<file path="config.mk">
export PLATFORM = asap7
export DESIGN_NAME = systolic_output_deskew
export DESIGN_NICKNAME = d
export VERILOG_FILES = /design/src/rtl/systolic_output_deskew.sv
export SDC_FILE = /design/constraint.sdc
export NUM_CORES = 1
export LEC_CHECK = 0
export BUFFER_PORTS_ARGS = -buffer_cell BUFx4_ASAP7_75t_R
export CELL_PAD_IN_SITES_DETAIL_PLACEMENT = 0
export CELL_PAD_IN_SITES_GLOBAL_PLACEMENT = 1
export CORE_UTILIZATION = 45
export CORNER = BC
export DETAILED_ROUTE_END_ITERATION = 10
export PLACE_DENSITY = 0.85
export SYNTH_ARGS = -nofsm -noshare
export SYNTH_HDL_FRONTEND = slang
export SYNTH_SLANG_ARGS = --single-unit
</file>
<file path="constraint.sdc">
# times in ps, capacitances in fF
create_clock -name clk -period 260 [get_ports clk]
set_input_delay 52 -clock clk [delete_from_list [all_inputs] [get_ports clk]]
set_output_delay 52 -clock clk [all_outputs]
set_load 1 [all_outputs]
</file>
<file path="src/rtl/systolic_output_deskew.sv">
// Removes the diagonal skew of the 4x4 systolic array bottom edge and buffers aligned rows in a FIFO.
// Optional build macro DESKEW_RELU_EN clamps negative column values to zero before buffering.
module systolic_output_deskew #(
  parameter int unsigned DATA_W     = 24,
  parameter int unsigned FIFO_DEPTH = 8,
  parameter int unsigned AF_THRESH  = 6
) (
  input  logic                          clk,
  input  logic                          rst_n,
  input  logic                          en,
  input  logic [DATA_W-1:0]             psum_in_0,
  input  logic [DATA_W-1:0]             psum_in_1,
  input  logic [DATA_W-1:0]             psum_in_2,
  input  logic [DATA_W-1:0]             psum_in_3,
  input  logic                          col0_valid,
  output logic [4*DATA_W-1:0]           out_data,
  output logic                          out_valid,
  input  logic                          out_ready,
  output logic [$clog2(FIFO_DEPTH):0]   count,
  output logic                          almost_full,
  output logic                          overflow,
  input  logic                          clear_overflow
);

  localparam int unsigned AW = $clog2(FIFO_DEPTH);
  localparam int unsigned CW = AW + 1;
  localparam logic [CW-1:0] DepthC = CW'(FIFO_DEPTH);
  localparam logic [CW-1:0] AfC    = CW'(AF_THRESH);

  logic [2:0][DATA_W-1:0] d0_q;
  logic [1:0][DATA_W-1:0] d1_q;
  logic [DATA_W-1:0]      d2_q;
  logic [2:0]             vld_q;

  logic [FIFO_DEPTH-1:0][4*DATA_W-1:0] mem_q;
  logic [AW-1:0] wptr_q, wptr_d, rptr_q, rptr_d;
  logic [CW-1:0] count_q, count_d;
  logic          af_q, af_d;
  logic          ovf_q, ovf_d;

  logic                row_wr, full, push, pop, drop;
  logic [4*DATA_W-1:0] row_raw, row_wdata;

  function automatic logic [DATA_W-1:0] relu(input logic [DATA_W-1:0] x);
    return x[DATA_W-1] ? '0 : x;
  endfunction

  // Column c is delayed (3 - c) en-cycles so all four line up with column 3.
  always_ff @(posedge clk or negedge rst_n) begin
    if (!rst_n) begin
      d0_q  <= '0;
      d1_q  <= '0;
      d2_q  <= '0;
      vld_q <= '0;
    end else if (en) begin
      d0_q  <= {d0_q[1], d0_q[0], psum_in_0};
      d1_q  <= {d1_q[0], psum_in_1};
      d2_q  <= psum_in_2;
      vld_q <= {vld_q[1:0], col0_valid};
    end
  end

  assign row_wr  = en & vld_q[2];
  assign row_raw = {psum_in_3, d2_q, d1_q[1], d0_q[2]};

`ifdef DESKEW_RELU_EN
  assign row_wdata = {relu(row_raw[4*DATA_W-1:3*DATA_W]), relu(row_raw[3*DATA_W-1:2*DATA_W]),
                      relu(row_raw[2*DATA_W-1:DATA_W]), relu(row_raw[DATA_W-1:0])};
`else
  assign row_wdata = row_raw;
`endif

  assign out_valid = (count_q != '0);
  assign full      = (count_q == DepthC);
  assign pop       = out_valid & out_ready;
  // A simultaneous pop frees the slot, so a write at full is still accepted.
  assign push      = row_wr & (~full | pop);
  assign drop      = row_wr & full & ~pop;

  always_comb begin
    wptr_d  = wptr_q;
    rptr_d  = rptr_q;
    count_d = count_q;
    if (push) wptr_d = wptr_q + AW'(1);
    if (pop)  rptr_d = rptr_q + AW'(1);
    unique case ({push, pop})
      2'b10:   count_d = count_q + CW'(1);
      2'b01:   count_d = count_q - CW'(1);
      default: count_d = count_q;
    endcase
    af_d  = (count_d >= AfC);
    ovf_d = ovf_q;
    if (clear_overflow) ovf_d = 1'b0;
    if (drop)           ovf_d = 1'b1;
  end

  always_ff @(posedge clk or negedge rst_n) begin
    if (!rst_n) begin
      wptr_q  <= '0;
      rptr_q  <= '0;
      count_q <= '0;
      af_q    <= 1'b0;
      ovf_q   <= 1'b0;
    end else begin
      wptr_q  <= wptr_d;
      rptr_q  <= rptr_d;
      count_q <= count_d;
      af_q    <= af_d;
      ovf_q   <= ovf_d;
    end
  end

  // Storage needs no reset: out_data is masked whenever the FIFO is empty.
  always_ff @(posedge clk) begin
    if (push) mem_q[wptr_q] <= row_wdata;
  end

  assign out_data    = out_valid ? mem_q[rptr_q] : '0;
  assign count       = count_q;
  assign almost_full = af_q;
  assign overflow    = ovf_q;

endmodule

</file>
<file path="asap7_excerpts/config.mk">
# From asap7/config.mk (excerpt)
# A value set with ?= is a default, which the design's own settings replace.
export DONT_USE_CELLS          = *x1p*_ASAP7* *xp*_ASAP7*
export DONT_USE_CELLS          += SDF* ICG*
export IO_PLACER_H             ?= M4
export IO_PLACER_V             ?= M5
export PLACE_DENSITY ?= 0.60
export MIN_ROUTING_LAYER       ?= M2
export MIN_CLK_ROUTING_LAYER   ?= M4
export MAX_ROUTING_LAYER       ?= M7
</file>
<file path="asap7_excerpts/tech.lef">
# From asap7/lef/asap7_tech_1x_201209.lef (excerpt)
LAYER M1
  TYPE ROUTING ;
  DIRECTION VERTICAL ;
  PITCH 0.036 ;
  WIDTH 0.018 ;
END M1
LAYER M2
  TYPE ROUTING ;
  DIRECTION HORIZONTAL ;
  WIDTH 0.018 ;
  PITCH 0.045 0.036 ;
END M2
LAYER M3
  TYPE ROUTING ;
  DIRECTION VERTICAL ;
  PITCH 0.036 ;
  WIDTH 0.018 ;
END M3
LAYER M4
  TYPE ROUTING ;
  DIRECTION HORIZONTAL ;
  PITCH 0.048 ;
  WIDTH 0.024 ;
END M4
LAYER M5
  TYPE ROUTING ;
  DIRECTION VERTICAL ;
  PITCH 0.048 ;
  WIDTH 0.024 ;
END M5
LAYER M6
  TYPE ROUTING ;
  DIRECTION HORIZONTAL ;
  PITCH 0.064 ;
  WIDTH 0.032 ;
END M6
LAYER M7
  TYPE ROUTING ;
  DIRECTION VERTICAL ;
  PITCH 0.064 ;
  WIDTH 0.032 ;
  TYPE ROUTING ;
  DIRECTION VERTICAL ;
END M7
# From asap7/lef/asap7sc7p5t_28_R_1x_220121a.lef (excerpt)
SITE asap7sc7p5t
  CLASS CORE ;
  SIZE 0.054 BY 0.270 ;
END asap7sc7p5t
</file>
<file path="asap7_excerpts/setRC.tcl">
# From asap7/setRC.tcl (excerpt)
# Resistance in kohm and capacitance in fF, per um of wire. Final timing uses extracted values instead.
set_layer_rc -layer M2 -resistance 4.62311E-02 -capacitance 1.84542E-01
set_layer_rc -layer M3 -resistance 3.63251E-02 -capacitance 1.53955E-01
set_layer_rc -layer M4 -resistance 2.03083E-02 -capacitance 1.89434E-01
set_layer_rc -layer M5 -resistance 1.93005E-02 -capacitance 1.71593E-01
set_layer_rc -layer M6 -resistance 1.18619E-02 -capacitance 1.76146E-01
set_layer_rc -layer M7 -resistance 1.25311E-02 -capacitance 1.47030E-01
set_wire_rc -signal -resistance 3.23151E-02 -capacitance 1.73323E-01
set_wire_rc -clock -resistance 5.13971E-02 -capacitance 1.44549E-01
</file>
<file path="asap7_excerpts/cells.lib">
/* An excerpt, not the whole library; the values are those that the flow read. Cells: for some kinds
   of gate, the type with the most total area after synthesis (run 1). Some cells of the worst setup
   path after synthesis (run 1) are included. Some of that path's arcs have their delay table, in
   full. Units and nominal conditions, the same in each file, are given once. Other cells,
   attributes and tables are omitted. */
/* asap7/lib/NLDM/asap7sc7p5t_OA_RVT_FF_nldm_211120.lib.gz */
library (asap7sc7p5t_OA_RVT_FF_nldm_211120) {
  delay_model : table_lookup;
  capacitive_load_unit (1,ff);
  leakage_power_unit : "1pW";
  time_unit : "1ps";
  voltage_unit : "1V";
  nom_temperature : 0;
  nom_voltage : 0.77;
  operating_conditions (PVT_0P77V_0C) {
    process : 1;
    temperature : 0;
    voltage : 0.77;
  }
  lu_table_template (delay_template_7x7_x1) {
    variable_1 : input_net_transition;
    variable_2 : total_output_net_capacitance;
  }
  cell (OA211x2_ASAP7_75t_R) {
    area : 0.11664;
    leakage_power () {
      value : 109.87;
    }
    pin (Y) {
      direction : output;
      function : "(A1 * B * C) + (A2 * B * C)";
      max_capacitance : 92.16;
      timing () {
        related_pin : "A2";
        timing_sense : positive_unate;
        timing_type : combinational;
        cell_fall (delay_template_7x7_x1) {
          index_1 ("5, 10, 20, 40, 80, 160, 320");
          index_2 ("1.44, 2.88, 5.76, 11.52, 23.04, 46.08, 92.16");
          values ( \
            "22.2619, 25.0591, 29.6048, 37.3094, 51.3001, 78.3218, 131.979", \
            "23.5575, 26.3436, 30.8953, 38.6125, 52.609, 79.6357, 133.335", \
            "26.6167, 29.4031, 33.9049, 41.622, 55.6125, 82.6471, 136.315", \
            "32.2548, 35.0184, 39.5436, 47.3294, 61.2242, 88.2751, 141.917", \
            "40.6716, 43.6046, 48.3554, 56.2732, 70.4795, 97.5142, 151.143", \
            "52.8442, 56.0481, 61.1071, 69.2472, 83.2346, 110.642, 164.012", \
            "70.808, 74.3536, 79.8881, 88.4913, 102.952, 129.892, 183.625" \
          );
        }
      }
    }
    pin (A1) {
      direction : input;
      capacitance : 0.541166;
      rise_capacitance : 0.536639;
      fall_capacitance : 0.541166;
    }
    pin (A2) {
      direction : input;
      capacitance : 0.570419;
      rise_capacitance : 0.570067;
      fall_capacitance : 0.570419;
    }
    pin (B) {
      direction : input;
      capacitance : 0.437017;
      rise_capacitance : 0.437017;
      fall_capacitance : 0.430291;
    }
    pin (C) {
      direction : input;
      capacitance : 0.447261;
      rise_capacitance : 0.447261;
      fall_capacitance : 0.439142;
    }
  }
}
/* asap7/lib/NLDM/asap7sc7p5t_SIMPLE_RVT_FF_nldm_211120.lib.gz */
library (asap7sc7p5t_SIMPLE_RVT_FF_nldm_250407) {
  lu_table_template (delay_template_7x7) {
    variable_1 : input_net_transition;
    variable_2 : total_output_net_capacitance;
  }
  cell (NAND2x1_ASAP7_75t_R) {
    area : 0.08748;
    cell_leakage_power : 73.0228;
    leakage_power () {
      value : 73.0228;
    }
    pin (Y) {
      direction : output;
      function : "(!A) + (!B)";
      max_capacitance : 46.08;
    }
    pin (A) {
      direction : input;
      capacitance : 1.07898;
      rise_capacitance : 1.07898;
      fall_capacitance : 1.04531;
    }
    pin (B) {
      direction : input;
      capacitance : 1.08055;
      rise_capacitance : 1.07894;
      fall_capacitance : 1.08055;
    }
  }
  cell (OR3x1_ASAP7_75t_R) {
    area : 0.08748;
    pin (Y) {
      direction : output;
      function : "(A) + (B) + (C)";
      max_capacitance : 46.08;
      timing () {
        related_pin : "B";
        timing_sense : positive_unate;
        timing_type : combinational;
        cell_fall (delay_template_7x7) {
          index_1 ("5, 10, 20, 40, 80, 160, 320");
          index_2 ("0.72, 1.44, 2.88, 5.76, 11.52, 23.04, 46.08");
          values ( \
            "19.2169, 21.7814, 26.0397, 33.4254, 47.1044, 73.8192, 127.044", \
            "20.2748, 22.8326, 27.0857, 34.4821, 48.1633, 74.8882, 128.115", \
            "22.4748, 25.0305, 29.2927, 36.6892, 50.3726, 77.0935, 130.352", \
            "25.9875, 28.6273, 33.0291, 40.5594, 54.3197, 81.0686, 134.302", \
            "31.447, 34.216, 38.7115, 46.3394, 60.2711, 87.1582, 140.417", \
            "40.3625, 43.3191, 47.9924, 55.8124, 69.782, 96.7108, 150.181", \
            "54.7927, 58.0733, 63.2417, 71.4313, 85.6963, 112.686, 165.906" \
          );
        }
      }
    }
    pin (A) {
      direction : input;
      capacitance : 0.653695;
      rise_capacitance : 0.653695;
      fall_capacitance : 0.652467;
    }
    pin (B) {
      direction : input;
      capacitance : 0.613187;
      rise_capacitance : 0.60146;
      fall_capacitance : 0.613187;
    }
    pin (C) {
      direction : input;
      capacitance : 0.646268;
      rise_capacitance : 0.633163;
      fall_capacitance : 0.646268;
    }
  }
}
/* asap7/lib/NLDM/asap7sc7p5t_SEQ_RVT_FF_nldm_220123.lib */
library (asap7sc7p5t_SEQ_RVT_FF_nldm_220123) {
  lu_table_template (delay_template_7x7) {
    variable_1 : input_net_transition;
    variable_2 : total_output_net_capacitance;
  }
  cell (DFFASRHQNx1_ASAP7_75t_R) {
    area : 0.37908;
    pin (QN) {
      direction : output;
      function : "IQN";
      max_capacitance : 46.08;
      timing () {
        related_pin : "CLK";
        timing_sense : non_unate;
        timing_type : rising_edge;
        cell_fall (delay_template_7x7) {
          index_1 ("5, 10, 20, 40, 80, 160, 320");
          index_2 ("0.72, 1.44, 2.88, 5.76, 11.52, 23.04, 46.08");
          values ( \
            "36.5224, 40.4407, 46.7566, 56.3899, 71.9257, 99.6584, 153.253", \
            "38.0546, 41.9779, 48.2945, 57.9249, 73.4601, 101.169, 154.744", \
            "40.8568, 44.7739, 51.0991, 60.73, 76.2625, 103.966, 157.508", \
            "45.0069, 48.9207, 55.2367, 64.8754, 80.4174, 108.155, 161.747", \
            "50.5199, 54.4289, 60.7485, 70.3828, 85.9414, 113.695, 167.257", \
            "57.7569, 61.6462, 67.9493, 77.5765, 93.1119, 120.851, 174.49", \
            "66.8251, 70.6945, 76.9778, 86.5942, 102.135, 129.85, 183.41" \
          );
        }
      }
    }
    pin (CLK) {
      direction : input;
      capacitance : 0.503152;
      rise_capacitance : 0.503152;
      fall_capacitance : 0.502958;
    }
    pin (D) {
      direction : input;
      capacitance : 0.623429;
      rise_capacitance : 0.623429;
      fall_capacitance : 0.620511;
    }
    pin (RESETN) {
      direction : input;
      capacitance : 0.802909;
      rise_capacitance : 0.802909;
      fall_capacitance : 0.800303;
    }
    pin (SETN) {
      direction : input;
      capacitance : 1.16446;
      rise_capacitance : 1.16211;
      fall_capacitance : 1.16446;
    }
    ff (IQN,IQNN) {
      clear : "!SETN";
      clocked_on : "CLK";
      next_state : "!D";
      preset : "!RESETN";
    }
  }
  cell (DFFHQNx1_ASAP7_75t_R) {
    area : 0.2916;
    leakage_power () {
      value : 150.698;
    }
    pin (QN) {
      direction : output;
      function : "IQN";
      max_capacitance : 46.08;
    }
    pin (CLK) {
      direction : input;
      capacitance : 0.52201;
      rise_capacitance : 0.517449;
      fall_capacitance : 0.52201;
    }
    pin (D) {
      direction : input;
      capacitance : 0.62135;
      rise_capacitance : 0.62135;
      fall_capacitance : 0.619256;
    }
    ff (IQN,IQNN) {
      clocked_on : "CLK";
      next_state : "!D";
    }
  }
}
</file>
Use of the excerpt's cells after synthesis (run 1)
- instances and area (cell ; count ; area (µm²)):
    DFFHQNx1 ; 768 ; 223.949
    DFFASRHQNx1 ; 159 ; 60.274
    NAND2x1 ; 685 ; 59.924
    OA211x2 ; 384 ; 44.790
    OR3x1 ; 170 ; 14.872
    types not in the excerpt (27) ; 2562 ; 219.444
    total ; 4728 ; 623.251

Slew, load and delay along the worst setup path after synthesis (run 1)
Ideal clock, no wire load.
- kind: register -> output
- clock arrival at the launching flip-flop: 0.0 ps
- arcs (cell ; arc ; transitions ; input slew (ps) ; load capacitance (fF) ; cell delay (ps) ; output arrival (ps)):
    DFFASRHQNx1 ; CLK to QN ; rise to fall ; 0.0 ; 0.58 ; 34.2 ; 34.2
    BUFx2 ; A to Y ; fall to fall ; 13.4 ; 2.88 ; 18.3 ; 52.5
    BUFx2 ; A to Y ; fall to fall ; 10.5 ; 5.87 ; 21.3 ; 73.9
    BUFx2 ; A to Y ; fall to fall ; 17.6 ; 10.30 ; 28.8 ; 102.7
    BUFx2 ; A to Y ; fall to fall ; 28.3 ; 5.70 ; 26.2 ; 128.9
    OA211x2 ; A2 to Y ; fall to fall ; 17.6 ; 0.61 ; 24.3 ; 153.2
    OR3x1 ; B to Y ; fall to fall ; 9.2 ; 0.60 ; 19.7 ; 172.9
    AND3x1 ; B to Y ; fall to fall ; 8.1 ; 1.00 ; 12.6 ; 185.5
- arrival: 185.5 ps
- data required time: 208.0 ps
- slack: 22.5 ps

==> results.toml, run 1 <==
[cts]
cts_tree = "done"
clk_latency_ps = 86
htreeDepth = 2
clock_sinks = 927
numCtsBuffers = 48
cts_root_buffer = "BUFx8"
path_clk_slew_ps = 18
clock_path_buffers = 3

[placed_design]
portBuffers = 204
dp_hpwl_um = 8730
dp_slack_ps = -0.763
globalplace.congestion = 0.553

[floorplan]
start_util = 0.454
die_w_um = 39.2
core_mm2 = 0.00137
io_pins = 205
num_rows = 137
dieArea_mm2 = 0.00154
die_y_um = 39.2

[worst_setup_path]
critPathLaunchType = "flip-flop"
critPathBufInv = 4
cp_data_required_time_ps = 208
slowest_stage = "DFFASRHQNx1"
cp_max_fo = 22
cpPeakStageDelay_ps = 48
worstSetupPathType = "reg2out"
end_kind = "primary output"
crit_chain = "BUFx4f > BUFx6f > BUFx12f > NAND2x1 > OA211x2 > OR3x1 > AND3x1 > BUFx4"
critPathTopFamily = "buffers and inverters"
arrival_ps = 297

[synthesis]
yosysUniqueCellTypes = 32
synth.cell_area_um2 = 623
synth-seq-cells = 927
syn_area_per_cell_um2 = 0.132
synth_warnings = 1
synthCells = 4728
yosys-top-cells-area = "DFFHQNx1 (36%), DFFASRHQNx1 (9.7%), NAND2x1 (9.6%), OA211x2 (7.2%), AOI21x1 (6.2%)"
synth-seq-area-share = 0.456
synthDominantCellAreaShare = 0.359
yosys.area.top_type = "DFFHQNx1"

[finish]
antenna_cells = 0
layout_commonest_cell = "DFFHQNx1"
final_cell_mix = "DFFHQNx1 (768), NAND2x1 (685), AND2x2 (430)"
drive_above_1_share = 0.372
syn2layout_area_growth_pct = 12.4
nNetsFinal = 5291
fillers = 6765

[detailed_routing]
wirelength_um = 13700
drtPass1Iterations = 4
routedWlPerCell_um = 2.46
drt_iter0_markers = 966
vias_per_cell = 7.53
drcViolationCount = 0
ant_nets = 0
num_vias = 41900

[grt]
gr-total-overflow = 0
grt_pass1_vias = 37700
grt_max_degree = 97
grt_pass1_wl_um = 20800
grt_usage = 0.105

[timing]
slew_headroom = 0.295
finalHoldViolations = 0
fin_tns_setup_ps = -7883
worst_pin_slew_ps = 226
layout_min_cycle_time_ps = 349
finalSetupViolCount = 97
slew_viol_final = 0
fin_worst_skew_ps = 13.9
hold_slack_ps = 9.04
rsz0062_at_grt = "yes"
fmax_ghz = 2.87
fin_ws_ps = -88.8
finalCritPeriodShare = 1.34

[power]
pwr-share-clk = 0.145
total_power_mw = 28.5
seqPwrFrac = 0.391
vdd_ir_drop_max_mv = 11.7
cellLeakagePower_nw = 440
p_sw_frac = 0.326
p_int_mw = 19.2
power_frac_comb = 0.464
switchingPower_mw = 9.28
powerDensity_mw_per_mm2 = 40700

[outcome]
status = "finished with violations"
violations = "setup timing"

[hold_path]
min_path_type = "in2reg"

[run]
drv_cap = 0
final cells by class:
cell class                 instances  area, um2  share of cell area
multi-input combinational       2943        285               0.407
sequential                       927        284               0.406
timing repair buffer             689       74.2               0.106
clock buffer                      72       19.0              0.0271
inverter                         420       18.6              0.0265
tap                              343       10.0              0.0143
tie                              159       6.95             0.00993
clock inverter                    18       2.54             0.00362
final timing paths:
kind                                             from                   end  slack (ps)  cells after the start
max in group asynchronous                       rst_n    count[2]$_DFF_PN0_         186                      4
worst min-delay path                    psum_in_2[18]  d2_q[18]$_DFFE_PN0P_           9                      4
min in group asynchronous                       rst_n  d2_q[18]$_DFFE_PN0P_          24                      3
worst max-delay path            rptr_q[0]$_DFFE_PN0P_          out_data[26]         -89                      8
worst min register to register   mem_q[631]$_DFFE_PP_  mem_q[631]$_DFFE_PP_          37                      1
worst max register to register     count[3]$_DFF_PN0_  mem_q[369]$_DFFE_PP_           9                      8
power by group through the flow:
stage	logic, mW	registers (mW)	clock network (mW)
after floorplan	9.97	11.0	0
after global placement	12.5	11.3	0
after detailed placement	12.6	11.3	0
after CTS	13.1	11.2	4.15
after global routing	13.8	11.3	4.29
final	13.2	11.1	4.12
per-layer routing:
layer / track usage / vias to the layer above / share of wire / wire, um
M1: - / 16200 / - / -
M2: 0.263 / 23500 / 0.41 / 5540
M3: 0.217 / 2029 / 0.49 / 6730
M4: 0.0158 / 218 / 0.085 / 1170
M5: 0.0142 / 0 / 0.018 / 241
M6: 0 / 0 / 0 / 0
M7: 0 / - / 0 / 0
cell families after synthesis:
group	after synthesis	share of synthesized area
adder cells (fa/ha/maj)	1	0.000328
other	1	0.0000702
buffers and inverters	857	0.0876
flip-flops	927	0.456
XOR/XNOR	7	0.00180
AO/OA/AOI/OAI	1361	0.233
AND/OR/NAND/NOR	1574	0.222
worst min-delay path, stage by stage:
cell	delay [ps]
BUFx2	10
BUFx4	17
BUFx2	12
AO21x1	13
metrics by stage:
step / cells / instance area [um2] / utilization
final: 5571 / 701 / 0.510
after global routing: 5571 / 701 / 0.510
after CTS: 5559 / 698 / 0.508
after detailed placement: 5223 / 654 / 0.476
after global placement: 5223 / 654 / 0.476
after floorplan: 4886 / 630 / -
repair_timing:
item / CTS / global route
gates cloned: 8 / 7
hold endpoints to repair: 288 / 0
setup buffers: 10 / 6
hold buffers: 228 / 0
pin swaps: 5 / 3
resized for setup: 56 / 27
endpoints found under the setup margin: 97 / 97
synth_stat cells (all sizes together):
master     count
AND2         430
AND3          79
AND4           6
AND5           1
AO21         319
AO22           1
AO221          1
AO32           2
AOI21        330
AOI211         3
BUF          437
DFFASRHQN    159
DFFHQN       768
FA             1
INV          420
NAND2        685
NAND3          1
NOR2         195
OA21         321
OA211        384
OR2            1
OR3          170
OR4            1
OR5            5
TIEHI          1
XNOR2          7
state kept, by name, summed over array words and instances (netlist names):
| name | cells |
|---|---|
| d1_q | 48 |
| almost_full | 1 |
| vld_q | 3 |
| count | 4 |
| overflow | 1 |
| d2_q | 24 |
| d0_q | 72 |
| mem_q | 768 |
| rptr_q | 3 |
| wptr_q | 3 |
Power figures use the tool's default switching activity.
==> run 2, diff against run 1 <==
- CORE_UTILIZATION: 45 -> 50
- PLACE_DENSITY: 0.85 -> 0.92
==> results.toml, run 2 (synthesized netlist as in run 1, its figures left out) <==
[outcome]
status = "finished with violations"
violations = "setup timing"

[detailed_routing]
num_vias = 42000
drt_iter0_markers = 1055
drcViolationCount = 0
routedWlPerCell_um = 2.43
vias_per_cell = 7.60
ant_nets = 0
wirelength_um = 13500
drtPass1Iterations = 4

[finish]
reg_top3 = "mem_q (768), d0_q (72), d1_q (48)"
largest_reg_flops = 768
drive_above_1_share = 0.373
layout_commonest_cell = "DFFHQNx1"
antenna_cells = 0
syn2layout_area_growth_pct = 12.3
nNetsFinal = 5271
final_cell_mix = "DFFHQNx1 (768), NAND2x1 (671), AND2x2 (430)"
design_area_um2 = 700
utilization = 0.566
largest-register = "mem_q"

[placed_design]
dp_slack_ps = -2.84
dp_hpwl_um = 8530
place_area_um2 = 654
globalplace.congestion = 0.561
portBuffers = 204

[hold_path]
min_path_type = "in2async"

[cts]
htreeDepth = 2
clk_latency_ps = 82
numCtsBuffers = 48
cts_root_buffer = "BUFx8"
clock_sinks = 927
path_clk_slew_ps = 15
clock_path_buffers = 3
cts_tree = "done"

[grt]
grt_pass1_wl_um = 20500
grt_pass1_vias = 38000
grt_max_degree = 97
gr-total-overflow = 0
grt_usage = 0.114

[timing]
layout_min_cycle_time_ps = 359
finalHoldViolations = 0
fmax_ghz = 2.79
slew_viol_final = 0
fin_ws_ps = -98.6
slew_headroom = 0.345
rsz0062_at_grt = "yes"
fin_worst_skew_ps = 10.5
finalCritPeriodShare = 1.38
finalSetupViolCount = 97
worst_pin_slew_ps = 210

[worst_setup_path]
cp_max_fo = 28
rr_startpoint = "count[3]$_DFF_PN0_"
worstSetupPathType = "reg2out"
arrival_ps = 307
startpoint = "rptr_q[1]$_DFFE_PN0P_"
end_kind = "primary output"
cp_data_required_time_ps = 208
critPathLaunchType = "flip-flop"

[floorplan]
num_rows = 130
core_mm2 = 0.00124
die_w_um = 37.3
start_util = 0.504
dieArea_mm2 = 0.00139
io_pins = 205
die_y_um = 37.3

[power]
cellLeakagePower_nw = 438
powerDensity_mw_per_mm2 = 41000
total_power_mw = 28.7
vdd_ir_drop_max_mv = 14.7

[run]
drv_cap = 0
-- run 2: worst max-delay path: stages (launching register included) --
cell         delay, ps
DFFASRHQNx1         47
BUFx6f              19
BUFx12f             14
BUFx12f             15
BUFx12f             13
OA211x2             39
OR3x1               20
AND3x1              17
BUFx4               21
-- run 2: area by class of cell --
type	instances	area, um2
Fill cell	6040	538
Multi-Input combinational cell	2943	286
Sequential cell	927	284
Timing Repair Buffer	669	74.9
Inverter	420	18.6
Clock buffer	74	18.3
Tap cell	326	9.51
Tie cell	159	6.95
Clock inverter	14	1.52
-- run 2: metal layers --
metal | part of all wire | vias up | wire [um] | GRT usage
M1 | - | 16100 | - | -
M2 | 0.39 | 23400 | 5280 | 0.278
M3 | 0.50 | 2262 | 6660 | 0.238
M4 | 0.094 | 225 | 1260 | 0.0187
M5 | 0.019 | 0 | 253 | 0.0169
M6 | 0 | 0 | 0 | 0
M7 | 0 | - | 0 | 0
-- run 2: final timing paths --
check                                            end  slack [ps]  cells past startpoint
worst max-delay path                    out_data[35]         -99                      8
min in group clk                mem_q[268]$_DFFE_PP_           8                      3
worst max register to register  mem_q[320]$_DFFE_PP_          13                      7
max in group asynchronous       d1_q[28]$_DFFE_PN0P_         186                      4
worst min register to register  mem_q[219]$_DFFE_PP_          37                      1
worst min-delay path            d1_q[25]$_DFFE_PN0P_           4                      3
-- run 2: per-stage QoR --
| stage | hold slack (ps) | setup TNS (ps) | instances |
|---|---|---|---|
| floorplan | 35.1 | 0 | 4886 |
| global placement | 37.2 | -6.56 | 5208 |
| detailed placement | 37.6 | -16.6 | 5208 |
| CTS | 0.0911 | -8248 | 5524 |
| global route | 0.0183 | -9038 | 5532 |
| finish | 4.30 | -7994 | 5532 |
-- run 2: report_power, final --
group	total [mW]	switching [mW]	leakage [nW]	internal (mW)
clock network	3.92	1.94	18.9	1.99
logic	13.6	5.85	287	7.77
registers	11.2	1.57	132	9.59
total	28.7	9.36	438	19.3
-- run 2: repair_timing --
item,in CTS,in global routing
setup buffers,8,2
pin swaps,56,36
hold buffers,202,0
gates cloned,18,6
endpoints found under the hold margin,263,0
endpoints found under the setup margin,97,97
resized for setup,142,76
==> run 3, diff against run 2 <==
- CORE_ASPECT_RATIO: not set -> 0.9
==> results.toml, run 3 (synthesized netlist as in run 1, its figures left out) <==
[placed_design]
globalplace.congestion = 0.551
dp_slack_ps = -0.640
portBuffers = 204
place_area_um2 = 651
placed_cells = 5164
dp_hpwl_um = 8490

[finish]
nNetsFinal = 5245
design_area_um2 = 696
syn2layout_area_growth_pct = 11.7
largest_reg_flops = 768
largest-register = "mem_q"
antenna_cells = 0
final_cells = 5485
drive_above_1_share = 0.369
reg_top3 = "mem_q (768), d0_q (72), d1_q (48)"
final_cell_mix = "DFFHQNx1 (768), NAND2x1 (681), AND2x2 (430)"
utilization = 0.564
layout_commonest_cell = "DFFHQNx1"

[floorplan]
core_mm2 = 0.00123
die_y_um = 35.5
dieArea_mm2 = 0.00139
die_w_um = 39.2
start_util = 0.505
num_rows = 123
io_pins = 205

[cts]
cts_root_buffer = "BUFx8"
cts_tree = "done"
clock_sinks = 927
numCtsBuffers = 47
path_clk_slew_ps = 15
htreeDepth = 2
clk_latency_ps = 82
clock_path_buffers = 3

[detailed_routing]
drtPass1Iterations = 5
vias_per_cell = 7.63
drt_iter0_markers = 878
drcViolationCount = 0
wirelength_um = 13400
routedWlPerCell_um = 2.44
ant_nets = 0
num_vias = 41900

[worst_setup_path]
cp_max_fo = 29
critPathLaunchType = "flip-flop"
cp_data_required_time_ps = 208
worstSetupPathType = "reg2out"
r2r_cells = 8
arrival_ps = 291
rr_endpoint = "mem_q[611]$_DFFE_PP_"
r2r_slack_ps = 9
rr_startpoint = "count[3]$_DFF_PN0_"
end_kind = "primary output"

[timing]
slew_viol_final = 0
fmax_ghz = 2.91
worst_pin_slew_ps = 213
slew_headroom = 0.335
finalHoldViolations = 0
fin_ws_ps = -83.4
finalSetupViolCount = 97
finalCritPeriodShare = 1.32
layout_min_cycle_time_ps = 343
rsz0062_at_grt = "yes"
fin_worst_skew_ps = 10.9

[power]
vdd_ir_drop_max_mv = 16.2
cellLeakagePower_nw = 436
total_power_mw = 28.4
powerDensity_mw_per_mm2 = 40800

[grt]
gr-total-overflow = 0
grt_pass1_vias = 37100
grt_max_degree = 107
grt_usage = 0.112
grt_pass1_wl_um = 20200

[outcome]
violations = "setup timing"
status = "finished with violations"

[hold_path]
hold_depth = 3
worstHoldStart = "psum_in_3[11]"
whs_endpoint = "mem_q[275]$_DFFE_PP_"
min_path_type = "in2reg"

[run]
drv_cap = 0
## run 3: stage by stage
stage	hold WS, ps	setup TNS (ps)
floorplan	35.1	0
global placement	37.2	-3.07
detailed placement	37.5	-1.80
CTS	0.0484	-7694
global route	0.839	-8522
finish	8.39	-7471
## run 3: worst max path at each step
stage,startpoint,end,slack [ps],cells after the start
4_1_cts,rptr_q[0]$_DFFE_PN0P_,out_data[32],-85,8
3_5_place_dp,rptr_q[0]$_DFFE_PN0P_,out_data[24],-0.6,8
5_1_grt,rptr_q[1]$_DFFE_PN0P_,out_data[48],-95,8
6_report,rptr_q[0]$_DFFE_PN0P_,out_data[88],-83,7
3_3_place_gp,rptr_q[0]$_DFFE_PN0P_,out_data[17],-1,8
2_1_floorplan,rptr_q[0]$_DFFE_PN0P_,out_data[63],23,7
## run 3: layer usage
layer,GRT usage,wire length [um],vias to the layer above
M4,0.0206,1320,203
M7,0,0,-
M3,0.222,6400,2262
M6,0,0,0
M1,-,-,16100
M2,0.288,5440,23300
M5,0.0160,243,0
## run 3: cell type report
type | instances | area (um2)
Sequential cell | 927 | 284
Tap cell | 308 | 8.98
Multi-Input combinational cell | 2943 | 285
Clock inverter | 11 | 1.20
Inverter | 420 | 18.5
Timing Repair Buffer | 643 | 71.6
Clock buffer | 73 | 18.9
Tie cell | 159 | 6.95
Timing Repair inverter | 1 | 0.0875
Fill cell | 6067 | 538
## run 3: power by group
part / total [mW] / switching [mW] / leakage (nW) / internal (mW)
Sequential: 11.1 / 1.56 / 132 / 9.59
Combinational: 13.3 / 5.74 / 285 / 7.56
Clock: 3.97 / 1.91 / 19.4 / 2.06
## run 3: critical path, stage by stage (launching register included)
cell         delay, ps
DFFASRHQNx1         46
BUFx5               27
BUFx10              23
NAND2x1              9
OA211x2             28
OR3x1               20
OA211x2             26
BUFx4               19
## run 3: timing repair
action                                  CTS  global route
gates cloned                              4            14
endpoints found under the hold margin   254             0
hold buffers                            203             0
gates resized for setup                  81            68
endpoints found under the setup margin   97            97
pin swaps                                17            33
setup buffers                             6            10
